### src/rtl/bar_graph_history_plotter_pkg.sv
// Shared definitions for the bar graph history plotter: FSM encoding, VGA port widths,
// colour constants and the height clip helper.
package bar_graph_history_plotter_pkg;

  localparam int X_W   = 9;
  localparam int Y_W   = 8;
  localparam int COL_W = 3;
  localparam int H_W   = 7;

  localparam logic [1:0] ST_IDLE  = 2'd0;
  localparam logic [1:0] ST_CLEAR = 2'd1;
  localparam logic [1:0] ST_DRAW  = 2'd2;
  localparam logic [1:0] ST_DONE  = 2'd3;

  localparam logic [COL_W-1:0] COL_BLACK = 3'b000;
  localparam logic [COL_W-1:0] COL_GREEN = 3'b010;

  function automatic logic [H_W-1:0] clip_height(input logic [H_W-1:0] value,
                                                 input logic [H_W-1:0] max_h);
    return (value > max_h) ? max_h : value;
  endfunction

endpackage

### src/rtl/bar_graph_history_plotter_history.sv
// History of the last NUM_BARS sample heights: shift-left on write (slot 0 oldest),
// clipped write into the newest slot, random read port and a non-zero mask.
module bar_history_shift
  import bar_graph_history_plotter_pkg::*;
#(
  parameter int NUM_BARS = 8,
  parameter int MAX_H    = 100,
  parameter int IDX_W    = 4
) (
  input  logic                clk,
  input  logic                resetn,
  input  logic                wr_en,
  input  logic [H_W-1:0]      wr_value,
  input  logic [IDX_W-1:0]    rd_idx,
  output logic [H_W-1:0]      rd_value,
  output logic [NUM_BARS-1:0] nz_mask
);

  logic [H_W-1:0] hist_q [NUM_BARS];
  logic [H_W-1:0] hist_d [NUM_BARS];

  always_comb begin
    hist_d = hist_q;
    if (wr_en) begin
      for (int k = 0; k < NUM_BARS - 1; k++) begin
        hist_d[k] = hist_q[k+1];
      end
      hist_d[NUM_BARS-1] = clip_height(wr_value, H_W'(MAX_H));
    end
  end

  always_ff @(posedge clk or negedge resetn) begin
    if (!resetn) begin
      for (int k = 0; k < NUM_BARS; k++) begin
        hist_q[k] <= '0;
      end
    end else begin
      hist_q <= hist_d;
    end
  end

  always_comb begin
    rd_value = '0;
    nz_mask  = '0;
    for (int k = 0; k < NUM_BARS; k++) begin
      if (rd_idx == IDX_W'(k)) begin
        rd_value = hist_q[k];
      end
      nz_mask[k] = |hist_q[k];
    end
  end

endmodule

### src/rtl/bar_graph_history_plotter.sv
// Redraws a bar graph of the sample history on every accepted sample: clears the graph
// area, then draws each bar pixel by pixel, one registered pixel per cycle.
//
// state    | meaning
// ST_IDLE  | waiting for a sample, sample_ready high
// ST_CLEAR | emitting background pixels of the W_TOT x MAX_H area
// ST_DRAW  | emitting pixels of bar bar_q (zero-height bars are skipped)
// ST_DONE  | one-cycle frame_done pulse, no pixel
module bar_graph_history_plotter
  import bar_graph_history_plotter_pkg::*;
#(
  parameter int               NUM_BARS = 8,
  parameter int               BAR_W    = 8,
  parameter int               GAP      = 2,
  parameter int               ORIGIN_X = 40,
  parameter int               BASE_Y   = 200,
  parameter int               MAX_H    = 100,
  parameter logic [COL_W-1:0] BAR_COL  = COL_GREEN,
  parameter logic [COL_W-1:0] BG_COL   = COL_BLACK
) (
  input  logic             clk,
  input  logic             resetn,
  input  logic             sample_valid,
  input  logic [H_W-1:0]   sample_value,
  output logic             sample_ready,
  output logic [X_W-1:0]   x,
  output logic [Y_W-1:0]   y,
  output logic [COL_W-1:0] colour,
  output logic             plot,
  output logic             busy,
  output logic             frame_done
);

  localparam int PITCH = BAR_W + GAP;
  localparam int W_TOT = NUM_BARS * PITCH;
  localparam int CNT_W = (W_TOT > 1) ? $clog2(W_TOT) : 1;
  localparam int ROW_W = (MAX_H > 1) ? $clog2(MAX_H) : 1;
  localparam int IDX_W = $clog2(NUM_BARS + 1);

  logic [1:0]       state_q, state_d;
  logic [CNT_W-1:0] col_q, col_d;
  logic [ROW_W-1:0] row_q, row_d;
  logic [IDX_W-1:0] bar_q, bar_d;
  logic [X_W-1:0]   xbase_q, xbase_d;
  logic [X_W-1:0]   x_q, x_d;
  logic [Y_W-1:0]   y_q, y_d;
  logic [COL_W-1:0] colour_q, colour_d;
  logic             plot_q, plot_d;
  logic             busy_q, busy_d;
  logic             ready_q, ready_d;
  logic             done_q, done_d;

  logic                wr_en;
  logic [H_W-1:0]      cur_h;
  logic [NUM_BARS-1:0] nz_mask;

  logic [IDX_W-1:0] srch_start, nxt_idx;
  logic [X_W-1:0]   srch_base, run_base, nxt_base;
  logic             nxt_found;
  logic             in_bar, last_col, last_row;

  bar_history_shift #(
    .NUM_BARS (NUM_BARS),
    .MAX_H    (MAX_H),
    .IDX_W    (IDX_W)
  ) u_history (
    .clk      (clk),
    .resetn   (resetn),
    .wr_en    (wr_en),
    .wr_value (sample_value),
    .rd_idx   (bar_q),
    .rd_value (cur_h),
    .nz_mask  (nz_mask)
  );

  // Next non-empty bar after the current one; the base advances one pitch per skipped bar.
  always_comb begin
    srch_start = (state_q == ST_DRAW) ? bar_q + IDX_W'(1) : '0;
    srch_base  = (state_q == ST_DRAW) ? xbase_q + X_W'(PITCH) : X_W'(ORIGIN_X);
    run_base   = srch_base;
    nxt_base   = srch_base;
    nxt_idx    = '0;
    nxt_found  = 1'b0;
    for (int k = 0; k < NUM_BARS; k++) begin
      if (!nxt_found && (IDX_W'(k) >= srch_start)) begin
        if (nz_mask[k]) begin
          nxt_found = 1'b1;
          nxt_idx   = IDX_W'(k);
          nxt_base  = run_base;
        end else begin
          run_base = run_base + X_W'(PITCH);
        end
      end
    end
  end

  always_comb begin
    in_bar   = (state_q == ST_DRAW);
    last_col = in_bar ? (col_q == CNT_W'(BAR_W - 1)) : (col_q == CNT_W'(W_TOT - 1));
    last_row = in_bar ? ((8'(row_q) + 8'd1) == {1'b0, cur_h})
                      : (row_q == ROW_W'(MAX_H - 1));
  end

  always_comb begin
    state_d  = state_q;
    col_d    = col_q;
    row_d    = row_q;
    bar_d    = bar_q;
    xbase_d  = xbase_q;
    x_d      = x_q;
    y_d      = y_q;
    colour_d = colour_q;
    plot_d   = 1'b0;
    busy_d   = 1'b0;
    ready_d  = 1'b0;
    done_d   = 1'b0;
    wr_en    = 1'b0;
    case (state_q)
      ST_IDLE: begin
        ready_d = 1'b1;
        if (sample_valid) begin
          wr_en    = 1'b1;
          state_d  = ST_CLEAR;
          col_d    = '0;
          row_d    = '0;
          ready_d  = 1'b0;
          plot_d   = 1'b1;
          busy_d   = 1'b1;
          x_d      = X_W'(ORIGIN_X);
          y_d      = Y_W'(BASE_Y);
          colour_d = BG_COL;
        end
      end
      ST_CLEAR, ST_DRAW: begin
        if (!last_col) begin
          col_d = col_q + CNT_W'(1);
        end else if (!last_row) begin
          col_d = '0;
          row_d = row_q + ROW_W'(1);
        end else if (nxt_found) begin
          state_d = ST_DRAW;
          bar_d   = nxt_idx;
          xbase_d = nxt_base;
          col_d   = '0;
          row_d   = '0;
        end else begin
          state_d = ST_DONE;
        end
        if (state_d == ST_DONE) begin
          done_d = 1'b1;
        end else begin
          plot_d   = 1'b1;
          busy_d   = 1'b1;
          colour_d = (state_d == ST_DRAW) ? BAR_COL : BG_COL;
          x_d      = ((state_d == ST_DRAW) ? xbase_d : X_W'(ORIGIN_X)) + X_W'(col_d);
          y_d      = Y_W'(BASE_Y) - Y_W'(row_d);
        end
      end
      ST_DONE: begin
        state_d = ST_IDLE;
        ready_d = 1'b1;
      end
      default: state_d = ST_IDLE;
    endcase
  end

  always_ff @(posedge clk or negedge resetn) begin
    if (!resetn) begin
      state_q  <= ST_IDLE;
      col_q    <= '0;
      row_q    <= '0;
      bar_q    <= '0;
      xbase_q  <= '0;
      x_q      <= '0;
      y_q      <= '0;
      colour_q <= '0;
      plot_q   <= 1'b0;
      busy_q   <= 1'b0;
      ready_q  <= 1'b1;
      done_q   <= 1'b0;
    end else begin
      state_q  <= state_d;
      col_q    <= col_d;
      row_q    <= row_d;
      bar_q    <= bar_d;
      xbase_q  <= xbase_d;
      x_q      <= x_d;
      y_q      <= y_d;
      colour_q <= colour_d;
      plot_q   <= plot_d;
      busy_q   <= busy_d;
      ready_q  <= ready_d;
      done_q   <= done_d;
    end
  end

  assign sample_ready = ready_q;
  assign x            = x_q;
  assign y            = y_q;
  assign colour       = colour_q;
  assign plot         = plot_q;
  assign busy         = busy_q;
  assign frame_done   = done_q;

endmodule

### config.mk
export PLATFORM = asap7
export DESIGN_NAME = bar_graph_history_plotter
export DESIGN_NICKNAME = d
export VERILOG_FILES = /design/src/rtl/bar_graph_history_plotter_pkg.sv /design/src/rtl/bar_graph_history_plotter_history.sv /design/src/rtl/bar_graph_history_plotter.sv
export SDC_FILE = /design/constraint.sdc
export NUM_CORES = 1
export LEC_CHECK = 0
export ABC_AREA = 0
export CELL_PAD_IN_SITES_DETAIL_PLACEMENT = 0
export CELL_PAD_IN_SITES_GLOBAL_PLACEMENT = 1
export CORE_AREA = 1 1 17.5 17.7
export CORNER = TC
export DETAILED_ROUTE_END_ITERATION = 8
export DIE_AREA = 0 0 18.5 18.7
export DONT_BUFFER_PORTS = 1
export PLACE_DENSITY_LB_ADDON = 0.25
export SLEW_MARGIN = 30
export SYNTH_ARGS = -nofsm -noshare
export SYNTH_HDL_FRONTEND = slang
export SYNTH_SLANG_ARGS = --single-unit
### constraint.sdc
# times in ps, capacitances in fF
create_clock -name clk -period 1030 [get_ports clk]
set_input_delay 103 -clock clk [delete_from_list [all_inputs] [get_ports clk]]
set_output_delay 103 -clock clk [all_outputs]
set_load 10 [all_outputs]
==> metrics.txt, run 1 <==
via count=10600; 1st-iter DRT viols=between 200 and 300; Row Count=61; worst min path class=input port to asynchronous set/reset pin; CP Data Arrival Time=about 930 ps; main flop type after synthesis=DFFASRHQNx1; reg2reg path depth=24; area delta synth->final=3.68%; core area=271 um^2; CP Max Fanout=16; Die Y=between 15 and 20 um; drt pass-1 iters=4; Syn. warnings=1; CTS H-Tree Depth=3; Worst-Margin Slew=approximately 190 ps; Reg2Reg Launch Point=bar_q[2]; PortBufs=0; leakage=roughly 120 nW; Setup WS post-layout=between 150 and 200 ps; Ports=34; Worst setup SP type=flip-flop; CTS sink cnt=between 100 and 150; max_slew headroom=0.412; Slew Viols, Final=0; synth unique cells=48; sequential area share after synthesis=0.287; Tot GR Track Use=0.111; Mapped Area=~140 um^2; Mapped Cells=~1100; final-report hold violation count=0; CP Capture Type=flip-flop; PwrDens=around 2900 nW/um^2; wire length per cell=roughly 2.6 um; die area=approximately 350 um^2; first-pass GRT wire length=between 4000 and 5000 um; worst slack, placed=between 150 and 200 ps; fin crit period=880 ps; CTS root buffer=BUFx4; Antenna Violating Nets Remaining=0; CP Class=flip-flop to flip-flop; Setup violations, final=0; vias in the first global route=9079; WP data required=1082 ps; total design power=just over 0.0004 W; post-CTS sizing=0; Mapped Avg Cell Area=~0.13 um^2; grt ovf=0; routed vias/inst=about 8.5; hold buffer count at CTS=0; share of layout cells above drive strength 1=0.284; CP Launch Point=bar_q[2]; CTS tree=built; Period Utilization, post-route=0.854; setup_tns=0 ps; Ant. Diodes=0; clk_skew=between 7 and 8 ps; most frequent cells in the layout=DFFASRHQNx1 (105), TIEHIx1 (105), AND2x2 (82); Post-Place Cells=1236; asr flop ratio synth=1.00; Nets=between 1000 and 1500; CTS Buffer Depth=2; Die Span X=between 15 and 20 um; Post-CTS Setup Inserts=0; clock latency on the worst-skew pair=71 ps; GP Congestion=between 0.6 and 0.7; Initial Util=0.511; largest net degree at the start of global routing=about 110; DRC viols=0; achievable frequency=~1100 MHz; status=finished, final reports clean; DP HPWL=2430 um; Hold WS=~3.8 ps; RSZ-0062 raised after global routing=no; Routed WL=~3200 um; number of buffers created by CTS=9; MaxCap Viol Count=0; CTS clk-pin slew, worst paths=34 ps; Peak VDD IR=~1.7 mV; post-synthesis register bit count=between 100 and 150; Finished Layout Cells=about 1300
[critical path, stage by stage (launching register included)]
cell and delay [ps]:
DFFASRHQNx1 118, AND3x2 66, AND3x1 43, AOI221x1 41, OR3x1 60, AND3x1 34
OR3x1 41, XNOR2x2 39, NAND2x1 13, OA211x2 30, AO21x1 23, NOR2x1 12
OR3x1 37, FAx1 25, INVx1 20, FAx1 29, INVx1 22, OAI22x1 21
OAI21x1 13, AO21x1 23, OA21x2 17, OR4x1 36, OA211x2 38, XOR2x2 36
AO22x2 21
[sequential cells by signal (all words and copies together), names as in the netlist, 2 cells and up]
name and flops:
row_q 7, bar_q 3, x 9, u_history.hist_q 56
col_q 7, state_q 2, xbase_q 9, y 8
[Yosys cell counts (all sizes together), types with 3 or more instances]
cell type,count,area share
DFFASRHQN,105,0.29
AND2,82,0.052
OA21,78,0.057
AO21,74,0.047
INV,73,0.023
NAND2,71,0.045
BUF,70,0.040
OR3,59,0.037
AND3,53,0.034
AOI21,47,0.040
XNOR2,40,0.047
NOR2,38,0.024
OA211,29,0.024
OR2,26,0.016
AND4,25,0.019
OR4,24,0.018
OAI21,20,0.017
OAI22,20,0.021
XOR2,17,0.020
AO22,15,0.014
AO32,13,0.011
AO221,11,0.012
AOI22,10,0.011
NOR3,9,0.010
AOI211,8,0.010
NAND3,8,0.0093
OR5,8,0.0067
AND5,6,0.0051
AO211,6,0.010
AO31,4,0.0067
MAJ,4,0.0038
OA31,4,0.0063
AOI221,3,0.0044
FA,3,0.0044
OA33,3,0.0032
[layout make-up]
cell class | instances | area, um^2
tie cells | 107 | 4.68
fillers | 1552 | 128
repair buffers | 8 | 0.685
clock buffers | 11 | 1.06
multi-input cells | 822 | 90.0
clock inverters | 5 | 0.685
flip-flops and latches | 105 | 39.8
well taps | 122 | 3.56
inverters | 73 | 3.19
[layer usage]
| layer | vias up | wire length (um) | track usage |
|---|---|---|---|
| M1 | 3850 | - | - |
| M2 | 6045 | 1260 | 0.274 |
| M3 | 662 | 1620 | 0.232 |
| M4 | 44 | 295 | 0.0198 |
| M5 | 2 | 32 | 0.0126 |
| M6 | 0 | 0 | 0 |
| M7 | - | 0 | 0 |
[power by group]
group / total [W] / switching (W) / internal (W)
Sequential: 0.000195 / 0.0000443 / 0.000151
Clock: 0.0000639 / 0.0000433 / 0.0000206
Combinational: 0.000153 / 0.0000898 / 0.0000633
Total: 0.000412 / 0.000177 / 0.000235
[final timing paths]
check	endpoint	slack, ps
worst max-delay path	x[7]	150
worst min-delay path	u_history.hist_q[10]	4
worst max register to register	x[7]	150
worst min register to register	x[5]	55
max in group asynchronous	sample_ready	934
min in group clk	u_history.hist_q[2]	28
[per-stage QoR]
stage | utilization | instance area [um^2]
after detailed placement | 0.523 | 142
after CTS | 0.529 | 144
after floorplan | - | 143
after global placement | 0.523 | 142
final | 0.530 | 144
after global routing | 0.530 | 144
[cells by family after synthesis]
logic type      Yosys count  share of synthesized area
xor+xnor                 57                     0.0666
fa+ha+maj                 7                    0.00821
compound gates          349                      0.299
simple gates            409                      0.276
other cells               2                   0.000631
buf+inv                 143                     0.0626
flops                   105                      0.287
(Power assumes the default switching activity.)
==> inputs of run 2 (changes only) <==
Settings changed: CORE_AREA 1 1 17.5 17.7 to 1 1 17.3 17.5, CTS_BUF_LIST set to BUFx8_ASAP7_75t_R, DIE_AREA 0 0 18.5 18.7 to 0 0 18.3 18.5.
==> run 2 against run 1 <==
Against the previous run:
- clock power is 29% higher
- sequential power hardly changed
- sequential cell count unchanged
- sequential share of layout area decreased by 0.31 points
- count of clock-buffer cells in the layout decreased by 1
- global-route usage increased by 0.16 points
- die area fell by 2.1%
==> metrics.txt, run 2 (same netlist as run 1, synthesis figures left out) <==
status=finished, final reports clean; MaxCap Viol Count=0 (unchanged); largest net degree at the start of global routing=106 (unchanged); WP data required=1070 ps (-12 ps); RSZ-0062 raised after global routing=no; Ant. Diodes=0 (unchanged); area delta synth->final=4.84%; final-report hold violation count=0 (unchanged); CTS tree=built; routed vias/inst=8.49 (+0.35%); vias in the first global route=8990 (-0.98%); Ports=34 (unchanged); CP Data Arrival Time=939 ps (+7 ps); Finished Layout Cells=1253 (unchanged); CP Class=flip-flop to flip-flop; wire length per cell=2.57 um (+0.44%); combinational share of power=0.360 (-0.012); CTS Buffer Depth=2 (unchanged); PortBufs=0 (unchanged); core area=263 um^2 (-2.9%); Die Span X=18.3 um (-1.1%); Post-CTS Setup Inserts=0 (unchanged); die area=339 um^2 (-2.1%); DP HPWL=2440 um (+0.61%); clk_skew=4.96 ps (-2.17 ps); number of buffers created by CTS=9 (unchanged); Worst-Margin Slew=225 ps (+36.7 ps); share of layout cells above drive strength 1=0.285 (+0.00126); Cell Int Power=0.000255 W (+8.6%); max_slew headroom=0.297 (-0.115); Antenna Violating Nets Remaining=0 (unchanged); DRC viols=0 (unchanged); CTS clk-pin slew, worst paths=22 ps (-13 ps); GP Congestion=0.600 (-2.0%); Die Y=18.5 um (-1.1%); sw power=0.000181 W (+1.8%); via count=10600 (+0.35%); drt pass-1 iters=4 (unchanged); Setup violations, final=0 (unchanged); Nets=1141 (+0.18%); setup_tns=0 ps (unchanged); Peak VDD IR=1.84 mV (+9.6%); CP Max Fanout=18 (+2); reg2reg path depth=22 (-8.3%); leakage=126 nW (+2.2%); Period Utilization, post-route=0.873 (+0.0186); Slew Viols, Final=0 (unchanged); CTS sink cnt=105 (unchanged); Routed M3 length=1610 um (-0.25%); M2 Wirelength=1300 um (+3.2%); clock latency on the worst-skew pair=58 ps (-13 ps); Tot GR Track Use=0.113 (+0.00165); Row Count=60 (-1.6%); 1st-iter DRT viols=290 (+7.8%); most flop-heavy register=u_history.hist_q; worst min path class=input port to asynchronous set/reset pin; PwrDens=3000 nW/um^2 (+4.5%); post-CTS sizing=0 (unchanged); Post-Place Cells=1235 (-0.081%); first-pass GRT wire length=4950 um (+0.28%); CP Capture Type=flip-flop; Worst setup SP type=flip-flop; CTS root buffer=BUFx8; area of the multi-input gates=90.0 um^2 (unchanged); Flop pwr share=0.450 (-0.023); grt ovf=0 (unchanged); CTS H-Tree Depth=3 (unchanged); fin crit period=899 ps (+19.1 ps); Switching Fraction=0.415 (-0.0157); clock group share of total power=0.189 (+0.034); Hold WS=18.8 ps (+15.0 ps); number of flip-flops in the largest register=56 (unchanged); hold buffer count at CTS=0 (unchanged); achievable frequency=1110 MHz (-2.1%); Initial Util=0.526 (+0.0154); fillers=1454 (-6.3%); most frequent cells in the layout=DFFASRHQNx1 (105), TIEHIx1 (105), AND2x2 (82); Routed WL=3220 um (+0.44%); M4 WL post-DR=276 um (-6.4%); Reg area=39.8 um^2 (unchanged)
## run 2: cell count changes in the layout (fill, tap and decap cells not counted)
cell / previous run / this run
INVx2: 0 / 1
BUFx8: 0 / 10
INVx6: 1 / 2
BUFx16f: 0 / 2
BUFx2: 3 / 0
BUFx3: 7 / 8
INVx4: 2 / 0
CKINVDCx5p33: 1 / 2
BUFx4: 9 / 0
## run 2: stage by stage
stage | total power (W) | cell area, um^2 | setup slack, ps | util
after global routing | 0.000450 | 145 | 103 | 0.552
final | 0.000435 | 145 | 131 | 0.552
after detailed placement | 0.000351 | 142 | 144 | 0.539
after CTS | 0.000432 | 145 | 142 | 0.549
after floorplan | 0.000332 | 143 | 243 | -
after global placement | 0.000350 | 142 | 158 | 0.539
## run 2: worst max-delay path, cell delays in order (launching register included)
cell	delay [ps]
DFFASRHQNx1	119
NAND2x1	73
AO32x1	50
AND4x1	56
OA21x2	36
NAND2x1	19
AND3x1	32
NAND2x1	37
NOR3x1	48
AO21x1	55
OR3x1	45
FAx1	27
INVx1	21
FAx1	29
INVx1	23
OAI22x1	21
OAI21x1	13
AO21x1	24
OA21x2	17
OR4x1	37
OA211x2	37
XOR2x2	36
AO22x2	20
## run 2: final cells by class
| cell class | count | area share |
|---|---|---|
| Tap cell | 120 | 0.0241 |
| Inverter | 73 | 0.0220 |
| Clock buffer | 10 | 0.0120 |
| Tie cell | 107 | 0.0322 |
| Sequential cell | 105 | 0.274 |
| Timing Repair Buffer | 10 | 0.00923 |
| Multi-Input combinational cell | 822 | 0.619 |
| Clock inverter | 6 | 0.00693 |
## run 2: power groups by stage
stage | combinational, W | sequential [W] | clock (W)
global route | 0.000164 | 0.000199 | 0.0000866
detailed placement | 0.000152 | 0.000199 | 0
floorplan | 0.000146 | 0.000186 | 0
CTS | 0.000153 | 0.000196 | 0.0000831
global placement | 0.000151 | 0.000199 | 0
finish | 0.000157 | 0.000196 | 0.0000823
## run 2: worst paths after layout
kind	start	end	slack (ps)
hold reg to reg	x[3]	x[3]	56
max in group asynchronous	resetn	sample_ready	893
setup reg to reg	bar_q[2]	x[7]	131
setup / recovery	bar_q[2]	x[7]	131
min in group clk	sample_value[2]	u_history.hist_q[2]	45
hold / removal	resetn	u_history.hist_q[17]	19
## run 2: routing by layer
layer / share of wire / track usage
M2: 0.40 / 0.286
M3: 0.50 / 0.228
M4: 0.086 / 0.0193
M5: 0.0099 / 0.0142
M6: 0 / 0
M7: 0 / 0
==> inputs of run 3 (changes only) <==
Settings changed: ABC_AREA 0 to 1, CORE_AREA 1 1 17.3 17.5 to 1 1 17.2 17.4, DIE_AREA 0 0 18.3 18.5 to 0 0 18.2 18.4, MAX_ROUTING_LAYER set to M5.
==> run 3 against run 2 <==
Against the previous run:
- first-iteration DRC count down 32%
- clock power is 5.3% higher
- critical path depth up 5
- hold slack got worse by 2.2 ps
- critical path type unchanged
- largest power group is now clock
==> metrics.txt, run 3 <==
area delta synth->final=7.04%; core area=262 um^2 (-0.66%); worst min path class=input port to asynchronous set/reset pin; asr flop ratio synth=1.00 (unchanged); Flop pwr share=0.487 (+0.037); WP data required=1070 ps (about the same); leakage=129 nW (+2.8%); xor/xnor share of the synthesized area=0.0774 (+0.0108); Reg2Reg Launch Point=bar_q[1]; clock latency on the worst-skew pair=60 ps (+2 ps); fillers=1499 (+3.1%); Mapped Cells=1103 (+2.9%); Post-CTS Setup Inserts=0 (unchanged); Row Count=60 (unchanged); Final Cell Area=143 um^2 (-1.4%); share of layout cells above drive strength 1=0.146 (-0.139); main flop type after synthesis=DFFASRHQNx1; DP HPWL=2220 um (-9.2%); Largest delay share family, worst path=simple AND/OR/NAND/NOR gates; synth unique cells=41 (-15%); Syn. warnings=1 (unchanged); first-pass GRT wire length=4390 um (-11%); sequential area share after synthesis=0.298 (+0.0102); Slew Viols, Final=0 (unchanged); MaxCap Viol Count=0 (unchanged); Period Utilization, post-route=0.799 (-0.0732); top cells by area, synth=DFFASRHQNx1 (30%), NOR2x1 (9.7%), AO21x1 (7.2%); RSZ-0062 raised after global routing=no; clk_skew=6.50 ps (+1.54 ps); routed vias/inst=7.10 (-16%); compound-cell area share of the yosys netlist=0.252 (-0.0469); max_slew headroom=0.301 (+0.00403); combinational share of power=0.021 (-0.339); post-CTS sizing=0 (unchanged); commonest non-fill, non-tap cell in the layout=INVx1; slowest stage cell on the critical path=DFFASRHQNx1; Setup violations, final=0 (unchanged); CTS clk-pin slew, worst paths=25 ps (+3 ps); Worst-Margin Slew=224 ps (-1.29 ps); Nets=1204 (+5.5%); largest family of logic cells by synthesized area=simple AND/OR/NAND/NOR gates; Mapped Area=134 um^2 (-3.4%); number of flip-flops in the largest register=56 (unchanged); CTS sink cnt=105 (unchanged); post-synthesis register bit count=105 (unchanged); Ant. Diodes=0 (unchanged); Peak VDD IR=0.810 mV (-56%); number of buffers created by CTS=9 (unchanged); GP Congestion=0.656 (+9.3%); final-report hold violation count=0 (unchanged); Initial Util=0.511 (-0.0147); Ports=34 (unchanged); die area=335 um^2 (-1.1%); Post-synth top cells=INVx1 (169), NOR2x1 (149), AO21x1 (110); adder-cell area share of the yosys netlist=0.00556 (-0.00265); clock group share of total power=0.491 (+0.302); Yosys top cell area share=0.298 (+0.0102); hold buffer count at CTS=0 (unchanged); CTS Buffer Depth=2 (unchanged); CP Max Fanout=19 (+1); PwrDens=1230 nW/um^2 (-59%); largest net degree at the start of global routing=106 (unchanged); max incr delay on CP=90 ps (-29 ps); Switching Fraction=0.308 (-0.107); achievable frequency=1210 MHz (+9.2%); fin crit period=823 ps (-75.4 ps); status=finished, final reports clean; most frequent cell after synthesis=INVx1; CTS root buffer=BUFx8; Worst setup SP type=flip-flop; via count=9345 (-12%); 1st-iter DRT viols=198 (-32%); Antenna Violating Nets Remaining=0 (unchanged); CP Data Arrival Time=864 ps (-75 ps); CP Capture Type=flip-flop; most flop-heavy register=u_history.hist_q; sw power=0.0000543 W (-70%); drt pass-1 iters=4 (unchanged); most frequent cells in the layout=INVx1 (169), NOR2x1 (149), AO21x1 (110); Mapped Avg Cell Area=0.121 um^2 (-6.2%); vias in the first global route=8329 (-7.4%); Tot GR Track Use=0.133 (+0.0206); setup_tns=0 ps (unchanged); Hold WS=16.5 ps (-2.24 ps); Cell Int Power=0.000122 W (-52%); DP Area=140 um^2 (-1.5%); PortBufs=0 (unchanged); DRC viols=0 (unchanged); CTS tree=built; wire length per cell=2.11 um (-18%); WP buf/inv=5 (+3); post-synthesis simple-gate area fraction=0.286 (+0.0107); CP Launch Point=bar_q[1]; CP Class=flip-flop to flip-flop; grt ovf=0 (unchanged); Die Y=18.4 um (-0.54%); Die Span X=18.2 um (-0.55%); Routed WL=2770 um (-14%); CTS H-Tree Depth=3 (unchanged); Synth area leader=DFFASRHQNx1
run 3: changes by cell type in the layout (fill, tap and decap cells not counted), sizes merged, moves of 23 or more:
| cell | change |
|---|---|
| OAI21 | +49 |
| OR4 | -23 |
| XNOR2 | -30 |
| NAND2 | +43 |
| AND2 | -48 |
| AO21 | +36 |
| OA21 | -51 |
| XOR2 | +37 |
| OA211 | -25 |
| INV | +111 |
| OR3 | -46 |
| NOR2 | +114 |
| OR2 | -24 |
run 3: final timing paths:
path	end	slack, ps	depth (start not counted)
worst min-delay path	u_history.hist_q[2]	17	0
worst min register to register	y[7]	57	1
worst max-delay path	x[7]	207	27
min in group clk	u_history.hist_q[6]	44	1
worst max register to register	x[7]	207	27
max in group asynchronous	u_history.hist_q[37]	940	0
run 3: power by group through the flow:
| stage | Sequential (W) | Combinational (W) | Clock [W] |
|---|---|---|---|
| floorplan | 0.0000888 | 0.00000376 | 0 |
| global placement | 0.0000887 | 0.00000364 | 0 |
| detailed placement | 0.0000887 | 0.00000364 | 0 |
| CTS | 0.0000860 | 0.00000364 | 0.0000880 |
| global route | 0.0000859 | 0.00000411 | 0.0000909 |
| finish | 0.0000860 | 0.00000379 | 0.0000867 |
run 3: metrics by stage:
| step | setup WS (ps) | cells | power [W] | util |
|---|---|---|---|---|
| finish | 207 | 1316 | 0.000176 | 0.547 |
| global placement | 224 | 1299 | 0.0000924 | 0.534 |
| global route | 166 | 1316 | 0.000181 | 0.547 |
| detailed placement | 211 | 1299 | 0.0000924 | 0.534 |
| CTS | 208 | 1315 | 0.000178 | 0.546 |
| floorplan | 268 | 1208 | 0.0000925 | - |
run 3: routing by layer:
metal  GRT usage  wire length (um)  vias to the layer above
M7             -                 0                        -
M1             -                 -                     3636
M5        0.0184                51                        0
M4        0.0144               158                       48
M6             -                 0                        0
M3         0.210              1430                      386
M2         0.255              1130                     5275
run 3: final cells by class:
cell class              count  area, um^2  area share
clock inverters             7        1.49      0.0104
repair buffers              3       0.671     0.00468
clock buffers               9        1.57      0.0110
inverters                 184        8.35      0.0583
tie cells                 107        4.68      0.0327
well taps                 120        3.50      0.0244
flip-flops and latches    105        39.8       0.278
multi-input cells         781        83.1       0.581
run 3: cell families after synthesis:
| group | Yosys count |
|---|---|
| AND/OR/NAND/NOR | 400 |
| buffers and inverters | 215 |
| flip-flops | 105 |
| AO/OA/AOI/OAI | 313 |
| adder cells (fa/ha/maj) | 4 |
| XOR/XNOR | 64 |
| other | 2 |
